--- src/rtl/muldiv_unit.sv ---
// Multicycle radix-2 multiply/divide unit with start/busy/done handshake and sticky divide-by-zero flag.
// Optional macro MULDIV_UNSIGNED_EN enables op[1] as the unsigned-mode select; otherwise all operations are signed.
module muldiv_unit #(
  parameter int WIDTH = 32
) (
  input  logic             i_clk,
  input  logic             i_reset,
  input  logic             i_start,
  input  logic [1:0]       i_op,
  input  logic [WIDTH-1:0] i_a,
  input  logic [WIDTH-1:0] i_b,
  output logic             o_busy,
  output logic             o_done,
  output logic [WIDTH-1:0] o_hi,
  output logic [WIDTH-1:0] o_lo,
  output logic             o_div_zero
);

  localparam int CW = (WIDTH > 2) ? $clog2(WIDTH) : 1;

  // state | meaning
  // IDLE  | waiting for start; operands latched on acceptance
  // PREP  | take magnitudes, record result signs, detect divide by zero
  // RUN   | one radix-2 shift-add / shift-subtract step per cycle
  // FIX   | sign-correct, write hi/lo, raise done
  typedef enum logic [1:0] {S_IDLE, S_PREP, S_RUN, S_FIX} state_t;

  state_t             r_state;
  state_t             w_next;
  logic               r_is_div;
  logic [WIDTH-1:0]   r_a;
  logic [WIDTH-1:0]   r_b;
  logic [2*WIDTH-1:0] r_acc;
  logic [CW-1:0]      r_cnt;
  logic               r_neg_lo;
  logic               r_neg_hi;
  logic               r_dz;
  logic               r_done;
  logic               r_div_zero;
  logic [WIDTH-1:0]   r_hi;
  logic [WIDTH-1:0]   r_lo;

  logic               w_signed;
  logic               w_a_neg;
  logic               w_b_neg;
  logic [WIDTH-1:0]   w_mag_a;
  logic [WIDTH-1:0]   w_mag_b;
  logic [WIDTH:0]     w_mul_sum;
  logic [2*WIDTH-1:0] w_mul_step;
  logic [WIDTH:0]     w_shift;
  logic [WIDTH:0]     w_diff;
  logic [2*WIDTH-1:0] w_div_step;
  logic [2*WIDTH-1:0] w_prod;
  logic [WIDTH-1:0]   w_rem;
  logic [WIDTH-1:0]   w_quo;
  logic [WIDTH-1:0]   w_res_hi;
  logic [WIDTH-1:0]   w_res_lo;

`ifdef MULDIV_UNSIGNED_EN
  logic r_uns;
  always_ff @(posedge i_clk or posedge i_reset) begin
    if (i_reset) r_uns <= 1'b0;
    else if (r_state == S_IDLE && i_start) r_uns <= i_op[1];
  end
  assign w_signed = ~r_uns;
`else
  logic w_unused_op;
  assign w_unused_op = i_op[1];
  assign w_signed    = 1'b1;
`endif

  assign w_a_neg = w_signed & r_a[WIDTH-1];
  assign w_b_neg = w_signed & r_b[WIDTH-1];
  assign w_mag_a = w_a_neg ? -r_a : r_a;
  assign w_mag_b = w_b_neg ? -r_b : r_b;

  // Multiply: r_acc = {partial product, remaining multiplier bits}, multiplicand magnitude in r_a.
  assign w_mul_sum  = {1'b0, r_acc[2*WIDTH-1:WIDTH]} + {1'b0, (r_acc[0] ? r_a : '0)};
  assign w_mul_step = {w_mul_sum, r_acc[WIDTH-1:1]};

  // Divide: r_acc = {remainder, dividend/quotient}, divisor magnitude in r_b.
  assign w_shift    = {r_acc[2*WIDTH-1:WIDTH], r_acc[WIDTH-1]};
  assign w_diff     = w_shift - {1'b0, r_b};
  assign w_div_step = {(w_diff[WIDTH] ? w_shift[WIDTH-1:0] : w_diff[WIDTH-1:0]),
                       r_acc[WIDTH-2:0], ~w_diff[WIDTH]};

  assign w_prod   = r_neg_lo ? -r_acc : r_acc;
  assign w_rem    = r_acc[2*WIDTH-1:WIDTH];
  assign w_quo    = r_acc[WIDTH-1:0];
  assign w_res_hi = r_is_div ? (r_neg_hi ? -w_rem : w_rem) : w_prod[2*WIDTH-1:WIDTH];
  assign w_res_lo = r_is_div ? (r_neg_lo ? -w_quo : w_quo) : w_prod[WIDTH-1:0];

  always_ff @(posedge i_clk or posedge i_reset) begin
    if (i_reset) r_state <= S_IDLE;
    else         r_state <= w_next;
  end

  always_comb begin
    w_next = r_state;
    case (r_state)
      S_IDLE:  if (i_start) w_next = S_PREP;
      S_PREP:  w_next = (r_is_div && r_b == '0) ? S_FIX : S_RUN;
      S_RUN:   if (r_cnt == '0) w_next = S_FIX;
      S_FIX:   w_next = S_IDLE;
      default: w_next = S_IDLE;
    endcase
  end

  always_ff @(posedge i_clk or posedge i_reset) begin
    if (i_reset) begin
      r_is_div   <= 1'b0;
      r_a        <= '0;
      r_b        <= '0;
      r_acc      <= '0;
      r_cnt      <= '0;
      r_neg_lo   <= 1'b0;
      r_neg_hi   <= 1'b0;
      r_dz       <= 1'b0;
      r_done     <= 1'b0;
      r_div_zero <= 1'b0;
      r_hi       <= '0;
      r_lo       <= '0;
    end else begin
      r_done <= 1'b0;
      case (r_state)
        S_IDLE: begin
          if (i_start) begin
            r_a        <= i_a;
            r_b        <= i_b;
            r_is_div   <= i_op[0];
            r_div_zero <= 1'b0;
          end
        end
        S_PREP: begin
          r_dz     <= r_is_div && (r_b == '0);
          r_neg_lo <= w_a_neg ^ w_b_neg;
          r_neg_hi <= w_a_neg;
          r_a      <= w_mag_a;
          r_b      <= w_mag_b;
          r_acc    <= {{WIDTH{1'b0}}, (r_is_div ? w_mag_a : w_mag_b)};
          r_cnt    <= CW'(WIDTH - 1);
        end
        S_RUN: begin
          r_acc <= r_is_div ? w_div_step : w_mul_step;
          r_cnt <= r_cnt - CW'(1);
        end
        S_FIX: begin
          r_done <= 1'b1;
          if (r_dz) begin
            r_div_zero <= 1'b1;
          end else begin
            r_hi <= w_res_hi;
            r_lo <= w_res_lo;
          end
        end
        default: ;
      endcase
    end
  end

  assign o_busy     = (r_state != S_IDLE);
  assign o_done     = r_done;
  assign o_hi       = r_hi;
  assign o_lo       = r_lo;
  assign o_div_zero = r_div_zero;

endmodule

--- config.mk ---
export PLATFORM = ihp-sg13g2
export DESIGN_NAME = muldiv_unit
export DESIGN_NICKNAME = d
export VERILOG_FILES = /design/src/rtl/muldiv_unit.sv
export SDC_FILE = /design/constraint.sdc
export NUM_CORES = 1
export LEC_CHECK = 0
export ABC_AREA = 1
export BUFFER_PORTS_ARGS = -buffer_cell sg13g2_buf_2
export CAP_MARGIN = 20
export CORE_MARGIN = 25
export CORE_UTILIZATION = 67
export CTS_BUF_LIST = sg13g2_buf_8
export CTS_CLUSTER_SIZE = 7
export DETAILED_ROUTE_END_ITERATION = 8
export PLACE_DENSITY_LB_ADDON = 0.25
export SLEW_MARGIN = 20
export SYNTH_ARGS = -nofsm -noshare
export SYNTH_HDL_FRONTEND = slang
export SYNTH_SLANG_ARGS = --single-unit
--- constraint.sdc ---
create_clock -name i_clk -period 7.5 [get_ports i_clk]
set_clock_uncertainty 0.1 [all_clocks]
set_input_delay 0.75 -clock i_clk [delete_from_list [all_inputs] [get_ports i_clk]]
set_output_delay 0.75 -clock i_clk [all_outputs]
set_load 0.01 [all_outputs]
# Word level (Yosys, flattened, before mapping)

Index checks and enable logic that the tools add are counted.

Output and inout port bits: 67
Register bits after elaboration: 205
Word-level logic and storage cells: 68

Equality and inequality tests: 6
Reductions and logical operators: 13
Add/subtract/negate cells: 8
Bitwise logic cells: 3
Multiplexer cells: 25

Operator list:

| operator                                                            | number |
|---|---|
| 32-bit 2-to-1 mux                                                   | 11 |
| 64-bit 2-to-1 mux                                                   | 2 |
| 32-bit negator                                                      | 4 |
| 32-bit one-hot mux with 2 select lines                              | 2 |
| 64-bit one-hot mux with 2 select lines                              | 1 |
| 64-bit negator                                                      | 1 |
| 32-bit by 32-bit adder with 33-bit output                           | 1 |
| 33-bit by 32-bit subtractor with 33-bit output                      | 1 |
| 32-bit zero test                                                    | 1 |
| 5-bit one-hot mux with 2 select lines                               | 1 |
| 2-bit one-hot mux with 4 select lines                               | 1 |
| 2-bit AND reduction                                                 | 4 |
| 2-bit nonzero test                                                  | 4 |
| 2-bit inequality test (second input constant)                       | 3 |
| 5-bit zero test                                                     | 1 |
| 5-bit by 1-bit subtractor with 5-bit output (second input constant) | 1 |
| 2-bit == test (second input constant)                               | 2 |
| 1-bit 2-to-1 mux                                                    | 4 |
| 2-bit 2-to-1 mux                                                    | 2 |
| 3-bit AND reduction                                                 | 1 |
| 2-bit by 1-bit == test with 1-bit output (second input constant)    | 1 |
| 2-bit zero test                                                     | 1 |
| 1-bit NOT                                                           | 2 |
| 1-bit one-hot mux with 2 select lines                               | 1 |
| other kinds (2)                                                     | 2 |

# Longest topological paths before layout

Gate-level depths: netlist of run 1.

Depth in word-level cells: 4
Mapped depth: 46
Gate-level depth less buffers: 43

# Least setup slack after synthesis of run 1

OpenSTA, ideal clock, no wires.

Path kind: reg2reg
From: reg r_acc[0]
To: reg r_hi[29] (netlist: o_hi[29])
Setup time: 0.122 ns
Cell stages (with the launch flop): 35
Arrival: 2.979 ns
Slack: 4.299 ns
Path buffers: 2
Data required time: 7.278 ns
Cells stage by stage: dfrbpq_1 > buf_16 > inv_16 > nand3_1 > nand2b_2 > nor2_2 > nand2_2 > nor2_2 > nand3_1 > nor2_2 > nand3_1 > nor2_2 > nand2_2 > nor2_2 > nand3_1 > nor2_2 > nand2_2 > nor2_2 > nand3_1 > nor4_2 > nand3_1 > nand3b_1 > nor2_2 > nand3_1 > nand2_2 > buf_8 > nand2b_2 > a21oi_2 > nand2_2 > a21oi_2 > o21ai_1 > nor2_2 > a21oi_2 > xnor2_1 > a21oi_2

Cells in the longest elaborated chain, start to end: 3

Ends and longest elaborated chain:

| element                | line | source |
|---|---|---|
| start, declared        | 33   | `logic [2*WIDTH-1:0] r_acc;` |
| start signal, assigned | 140  | `r_acc <= {{WIDTH{1'b0}}, (r_is_div ? w_mag_a : w_mag_b)};` |
| start signal, assigned | 144  | `r_acc <= r_is_div ? w_div_step : w_mul_step;` |
| 64-bit negator         | 87   | `assign w_prod = r_neg_lo ? -r_acc : r_acc;` |
| 64-bit 2-to-1 mux      | 87   |  |
| 32-bit 2-to-1 mux      | 90   | `assign w_res_hi = r_is_div ? (r_neg_hi ? -w_rem : w_rem) : w_prod[2*WIDTH-1:WIDTH];` |
| end signal, assigned   | 152  | `r_hi <= w_res_hi;` |
| end, declared          | 40   | `logic [WIDTH-1:0] r_hi;` |

No other way between the ends.
A chain may end at the register's enable or synchronous reset.

# Final worst setup path of run 1

From: reg r_acc[31]
To: reg r_acc[45]

Cells in the longest elaborated chain, start to end: 4

Ends and longest elaborated chain:

| element                                        | line | source |
|---|---|---|
| 33-bit by 32-bit subtractor with 33-bit output | 83   | `assign w_diff = w_shift - {1'b0, r_b};` |
| 32-bit 2-to-1 mux                              | 84   | `assign w_div_step = {(w_diff[WIDTH] ? w_shift[WIDTH-1:0] : w_diff[WIDTH-1:0]),` |
| 64-bit 2-to-1 mux                              | 144  |  |
| 64-bit one-hot mux with 2 select lines         | 125  | `case (r_state)` |

No other way between the ends.

==> flow_summary.yaml, run 1 <==
logic_synthesis:
  netlist_area_um2: 28240
  synth-seq-cells: 205
  synth_ff_type: "dfrbpq_1"
  synth.yosys.warnings: 1
  avgSynthCellArea_um2: 12.64
  netlist_instances: 2233
  syn_nets: 2302
  yosysSeqAreaShare: 0.3557
  ys_types: 35
cts:
  clockRootBuffer: "buf_8"
  cts_tree: "built"
  cts_resized: 0
  htreeDepth: 3
  clk_pin_slew_worst_paths_ns: 0.03
  clock-sinks: 205
  holdBufCountCts: 0
  post_cts.repair.setup_buffers: 0
  cts_buffers: 39
  clockBufferDepth: 3
  clk_latency_ns: 0.28
timing:
  grt_setup_unrepaired: "false"
  drv_fanout: 0
  setup_ws_ns: 3.201
  tightest_slew_ns: 0.4085
  hold_viol: 0
  tns_ns: 0
  drv_slew: 0
  max_freq_mhz: 232.6
  slew_headroom: 0.8371
  fin_crit_sh: 0.5732
  period_minus_slack_ns: 4.299
  setup_viol: 0
finish:
  area_growth_pct: 5.925
  nFillCells: 2022
  final_common_cell: "o21ai_1"
  mostFrequentLayoutCells: "284 x o21ai_1, 263 x nand2_1, 255 x a21oi_1"
  drive_gt1_frac: 0.1025
  fin_nets: 2497
  insertedDiodeCount: 0
global_route:
  grt_pass1_vias: 15110
  grt_max_degree: 9
  grt_overflow: 0
  grt_usage: 0.1266
  grt_pass1_wl_um: 98850
  antenna_found_initial: 0
setup_path:
  start_kind: "register"
  path_common_cell: "nand2_1"
  cp_data_arrival_time_ns: 4.35
  max_stage_delay_ns: 0.22
  end_kind: "register"
  worstPathMaxFanout: 8
  worstSetupPathType: "register to register"
  worst_path_max_delay_cell: "dfrbpq_1"
  crit_required_ns: 7.55
die:
  core_area_um2: 40970
  rows: 53
  start_util: 0.6893
  die-area_um2: 65170
  io_pins: 136
  die_w_um: 255.3
  die_h_um: 255.3
  nWellTaps: 0
power:
  p_leak_uw: 0.8474
  vdd_drop_max_mv: 12.22
  power.density_nw_per_um2: 225.3
drt:
  dr.pass1.iters: 5
  routedWlPerCell_um: 26.25
  num_vias: 15880
  drc: 0
  drt_iter0_markers: 1362
  routed_wl_um: 63770
  ant_nets: 0
  vias_per_cell: 6.539
hold_path:
  hold_path.class: "register to register"
place:
  port_buffers: 134
  gp_congestion: 0.5500
  place_ws_ns: 3.335
  dp_hpwl_um: 51740
run:
  maxCapViolCount: 0
status:
  status: "finished clean"
critical path, delay by kind of cell, from the launching register on:
family,cells,cell delay (ns)
DFF,1,0.22
and+or+nand+nor,34,2.55
buffers and inverters,5,0.88
AOI/OAI and AO/OA,5,0.42
layout make-up:
type	instances	area [µm²]	area share
clock inverter	1	10.89	0.0003640
multi-input combinational	1612	14880	0.4975
timing repair buffer	323	2587	0.08651
sequential	205	10040	0.3358
clock buffer	41	967.1	0.03233
inverter	247	1422	0.04756
sequential cells by signal, summed over array words and instances, names as in the netlist, 2 cells and up:
signal	flops
o_hi	32
o_lo	32
r_a	32
r_acc	64
r_b	32
r_cnt	5
r_state	2
routing by layer:
metal / routed length [µm] / track usage
Metal2: 31590 / 0.3212
Metal3: 27230 / 0.1928
Metal4: 4707 / 0.005316
Metal5: 240 / 0.0009542
worst paths after layout:
check	start	cells after the start	slack [ns]	to
worst max-delay path	r_acc[31]	44	3.20	r_acc[45]
worst min-delay path	o_div_zero	2	0.20	o_div_zero
worst max register to register	r_acc[31]	44	3.20	r_acc[45]
worst min register to register	o_div_zero	2	0.20	o_div_zero
max in group asynchronous	i_reset	8	5.25	r_acc[59]
min in group asynchronous	i_reset	2	0.64	o_lo[11]
kinds of logic after synthesis:
kind of cell / synth area share
flip-flops: 0.3557
buffers and inverters: 0.1174
AND/OR/NAND/NOR: 0.2425
AO/OA/AOI/OAI: 0.2078
XOR/XNOR: 0.07660
synth_stat cells (2+ instances only):
library cell	instances	area share
nand3b_1	6	0.0027
inv_2	18	0.0046
nor4_1	7	0.0027
nand2b_2	2	0.0010
inv_1	225	0.043
nor3_2	2	0.0012
buf_8	23	0.019
a21oi_2	7	0.0036
nand4_1	4	0.0015
nand2_1	263	0.068
nand3_1	104	0.033
nand2b_1	69	0.022
nand2_2	18	0.0069
a22oi_1	56	0.022
buf_4	17	0.0087
xnor2_1	136	0.070
buf_2	8	0.0026
nor3_1	41	0.013
nor2b_1	38	0.012
a21o_1	20	0.0090
buf_16	4	0.0064
nor2_2	21	0.0081
and2_1	13	0.0042
dfrbpq_1	205	0.36
o21ai_1	284	0.091
buf_1	117	0.030
xor2_1	13	0.0067
nor2_1	249	0.064
a21oi_1	255	0.082
inv_4	3	0.0012
metrics by stage:
step / instances / util / power, µW / instance area (µm²) / hold slack (ns)
2_1_floorplan: 2233 / - / 5195 / 28240 / 0.1679
3_3_place_gp: 2387 / 0.7062 / 5840 / 28930 / 0.1793
3_5_place_dp: 2387 / 0.7062 / 5958 / 28930 / 0.1897
4_1_cts: 2429 / 0.7301 / 6679 / 29910 / 0.1961
5_1_grt: 2429 / 0.7301 / 7198 / 29910 / 0.2158
6_report: 2429 / 0.7301 / 6738 / 29910 / 0.2000
where the power goes:
| group | internal [µW] | switching (µW) |
|---|---|---|
| registers | 2210 | 293 |
| clock network | 404 | 304 |
| logic | 1280 | 2250 |
| total | 3890 | 2850 |
(Power assumes the default switching activity.)
==> run 2, diff against run 1 <==
CORE_UTILIZATION = 57   (was 67)
clock period = 3.8 ns   (was 7.5 ns; I/O delays follow)
==> flow_summary.yaml, run 2 (synthesis results as in run 1) <==
place:
  placed_cells: 2409
  place_ws_ns: 0.01318
  dp_hpwl_um: 53040
  placed_cell_area_um2: 29140
  gp_congestion: 0.5384
  port_buffers: 134
setup_path:
  path_buf_inv: 2
  max_stage_delay_ns: 0.24
  worst_path_max_delay_cell: "dfrbpq_2"
  cp_data_arrival_time_ns: 3.81
  worstPathMaxFanout: 3
  worstSetupPathType: "register to register"
  start_kind: "register"
  end_kind: "register"
  path_common_cell: "nor2_2"
  cp_top_family: "simple AND/OR/NAND/NOR gates"
  reg2reg_slack_ns: 0.05
  crit_required_ns: 3.86
drt:
  dr.pass1.iters: 5
  ant_nets: 0
  routedWlPerCell_um: 26.50
  drc: 0
  drt_iter0_markers: 1089
  vias_per_cell: 6.374
  num_vias: 15990
  routed_wl_um: 66490
die:
  rows: 58
  io_pins: 136
  nWellTaps: 0
  core_area_um2: 48620
  start_util: 0.5808
  die-area_um2: 74290
  die_w_um: 272.6
  die_h_um: 272.6
cts:
  clockBufferDepth: 3
  clk_latency_ns: 0.29
  holdBufCountCts: 0
  cts_buffers: 39
  clockRootBuffer: "buf_8"
  clk_pin_slew_worst_paths_ns: 0.03
  htreeDepth: 3
  clock-sinks: 205
  cts_tree: "built"
finish:
  largest_reg_flops: 64
  nFillCells: 2671
  fin_nets: 2576
  area_growth_pct: 9.369
  mostFrequentLayoutCells: "284 x o21ai_1, 249 x buf_1, 245 x a21oi_1"
  insertedDiodeCount: 0
  top_register: "r_acc"
  drive_gt1_frac: 0.1303
  fin_cells: 2509
  stdcell_area_um2: 30880
  final_common_cell: "o21ai_1"
global_route:
  grt_overflow: 0
  antenna_found_initial: 0
  grt_pass1_wl_um: 99960
  grt_pass1_vias: 15140
  grt_max_degree: 9
  grt_usage: 0.1140
timing:
  hold_viol: 0
  period_minus_slack_ns: 3.748
  setup_viol: 0
  setup_ws_ns: 0.05154
  tightest_slew_ns: 0.4974
  grt_setup_unrepaired: "true"
  fin_crit_sh: 0.9864
  slew_headroom: 0.8016
  max_freq_mhz: 266.8
  holdWs_ns: 0.1812
  tns_ns: 0
  drv_fanout: 0
  drv_slew: 0
run:
  maxCapViolCount: 0
power:
  p_leak_uw: 1.262
  power.density_nw_per_um2: 444.3
  vdd_drop_max_mv: 8.265
status:
  status: "finished clean"
hold_path:
  hold_path.class: "primary input to register"
==> run 2: worst reg2reg max path: cells and delay by family, from the launching register on <==
family | cells | stage delay (ns)
and+or+nand+nor | 25 | 2.59
AOI/OAI and AO/OA | 5 | 0.41
DFF | 1 | 0.24
buffers and inverters | 2 | 0.15
xor gates and xnor gates | 1 | 0.11
==> run 2: worst paths after layout <==
kind,startpoint,depth (start not counted),to
max in group asynchronous,i_reset,6,o_hi[30]
min reg2reg,r_cnt[4],2,r_cnt[4]
min in group asynchronous,i_reset,2,r_a[9]
max,r_acc[0],33,o_hi[29]
max reg2reg,r_acc[0],33,o_hi[29]
min,i_a[0],3,r_a[0]
==> run 2: through the flow <==
step                utilization  power [µW]
floorplan                     -       10230
global placement         0.5993       11710
detailed placement       0.5993       11890
CTS                      0.6196       13320
global route             0.6352       14680
finish                   0.6352       13720
==> run 2: timing repair <==
action                                 in CTS  in global routing
gates resized for setup                     1                 82
setup buffers                               0                 57
setup endpoints to repair                   1                 70
endpoints found under the hold margin       0                  0
pin swaps                                   0                 25
==> run 2: cell type report <==
class	instances	area, µm²	share of cell area
Clock inverter	2	16.33	0.0005288
Clock buffer	41	967.1	0.03132
Timing Repair Buffer	402	3319	0.1075
Sequential cell	205	10050	0.3254
Inverter	247	1430	0.04630
Multi-Input combinational cell	1612	15100	0.4890
==> run 2: report_power, final <==
part	total [µW]	internal [µW]	switching, µW
combinational	7380	2760	4620
clock	1400	798	606
sequential	4940	4360	577
total	13700	7920	5800
==> run 2: metal layers <==
metal / wire [µm] / track usage / vias up
Metal3: 28500 / 0.1777 / 624
Metal4: 4319 / 0.004972 / 6
Metal5: 51 / 0 / -
Metal2: 33620 / 0.2845 / 7380
Metal1: - / - / 7982
==> run 3, diff against run 2 <==
SETUP_SLACK_MARGIN = 0.5   (was default)
==> flow_summary.yaml, run 3 (synthesis results as in run 1) <==
finish:
  insertedDiodeCount: 0
  area_growth_pct: 17.18
  final_common_cell: "buf_1"
  drive_gt1_frac: 0.1681
  fin_cells: 2713
  fin_nets: 2780
  mostFrequentLayoutCells: "392 x buf_1, 284 x o21ai_1, 232 x nor2_1, 232 x a21oi_1, 226 x nand2_1"
  top_register: "r_acc"
  largest_reg_flops: 64
  utilization: 0.6805
  nFillCells: 2493
die:
  die_h_um: 272.6
  io_pins: 136
  core_area_um2: 48620
  start_util: 0.5808
  die-area_um2: 74290
  rows: 58
  die_w_um: 272.6
  nWellTaps: 0
power:
  pwr-share-clk: 0.098
  p_int_uw: 8226
  pwr-share-comb: 0.555
  power.density_nw_per_um2: 433.1
  p_total_uw: 14330
  pwr-share-seq: 0.346
  vdd_drop_max_mv: 8.939
  swShare: 0.4259
  p_leak_uw: 1.172
  power_switching_uw: 6103
status:
  violations: "setup timing"
  status: "finished with violations"
timing:
  slew_headroom: 0.8053
  tightest_slew_ns: 0.4883
  period_minus_slack_ns: 4.336
  hold_viol: 0
  holdWs_ns: 0.1823
  setup_viol: 7
  fin_crit_sh: 1.141
  drv_fanout: 0
  drv_slew: 0
  grt_setup_unrepaired: "true"
  max_freq_mhz: 230.6
  setup_ws_ns: -0.5361
hold_path:
  hold_path.class: "primary input to register"
  hp-start: "i_a[0]"
drt:
  ant_nets: 0
  routedWlPerCell_um: 27.19
  vias_per_cell: 6.421
  dr.pass1.iters: 5
  routed_wl_um: 73780
  num_vias: 17420
  drc: 0
  drt_iter0_markers: 1366
setup_path:
  worstSetupPathType: "register to register"
  max_stage_delay_ns: 0.24
  end_kind: "register"
  start_kind: "register"
  worst_path_max_delay_cell: "dfrbpq_2"
  crit-reg2reg-launch: "r_acc[0]"
  crit_required_ns: 3.85
  reg2reg_slack_ns: -0.54
  path_common_cell: "buf_1"
  setup.worst_path.start: "r_acc[0]"
  cp_data_arrival_time_ns: 4.39
  worstPathMaxFanout: 2
place:
  gp_congestion: 0.5384
  place_ws_ns: 0.01318
  placed_cells: 2409
  port_buffers: 134
  dp_hpwl_um: 53040
cts:
  clockRootBuffer: "buf_8"
  htreeDepth: 3
  cts_tree: "built"
  cts_buffers: 39
  clock-sinks: 205
  clk_pin_slew_worst_paths_ns: 0.03
  clk_latency_ns: 0.29
  clockBufferDepth: 3
global_route:
  grt_overflow: 0
  grt_max_degree: 9
  grt_pass1_wl_um: 107200
  grt_usage: 0.1228
  antenna_found_initial: 0
  grt_pass1_vias: 16030
run:
  maxCapViolCount: 0
## run 3: per-layer routing
| layer | track usage | vias up | routed length, µm |
|---|---|---|---|
| Metal2 | 0.3079 | 8045 | 36020 |
| Metal4 | 0.01427 | 15 | 7507 |
| Metal3 | 0.1834 | 977 | 30180 |
| Metal5 | 0 | - | 65 |
| Metal1 | - | 8383 | - |
## run 3: layout make-up
| class | count | area [µm²] | area share |
|---|---|---|---|
| Multi-Input combinational cell | 1612 | 15270 | 0.4614 |
| Sequential cell | 205 | 10060 | 0.3042 |
| Timing Repair Buffer | 606 | 5273 | 0.1594 |
| Inverter | 247 | 1499 | 0.04530 |
| Clock buffer | 41 | 967.1 | 0.02923 |
| Clock inverter | 2 | 16.33 | 0.0004936 |
## run 3: repair_timing
| action | 4_1_cts | 5_1_grt |
|---|---|---|
| setup buffers | 170 | 91 |
| gates resized for setup | 17 | 225 |
| hold buffers | 0 | 0 |
| pin swaps | 6 | 50 |
| setup endpoints to repair | 81 | 103 |
## run 3: worst max-delay path, delay by kind of cell, from the launching register on
family	cells	cell delay, ns
flip-flops	1	0.24
AO/OA/AOI/OAI	1	0.08
XOR/XNOR	1	0.11
buffers and inverters	31	2.19
AND/OR/NAND/NOR	14	1.45
## run 3: worst paths after layout
path	cells after the start	to
worst max-delay path	47	o_lo[18]
worst min-delay path	3	r_a[0]
worst max register to register	47	o_lo[18]
worst min register to register	2	r_cnt[4]
max in group asynchronous	6	o_hi[30]
min in group asynchronous	2	o_lo[9]
## run 3: per-stage QoR
stage	cell area, µm²	TNS, ns
6_report	33090	-2.484
3_3_place_gp	29140	0
3_5_place_dp	29140	0
4_1_cts	31420	0
2_1_floorplan	28240	0
5_1_grt	33090	-7.431
## run 3: power groups by stage
stage          combinational, µW  clock (µW)  sequential, µW
6_report                    7960        1410            4970
2_1_floorplan               5510           0            4720
3_5_place_dp                6950           0            4940
5_1_grt                     8720        1490            5050
3_3_place_gp                6790           0            4920
4_1_cts                     7130        1400            4920
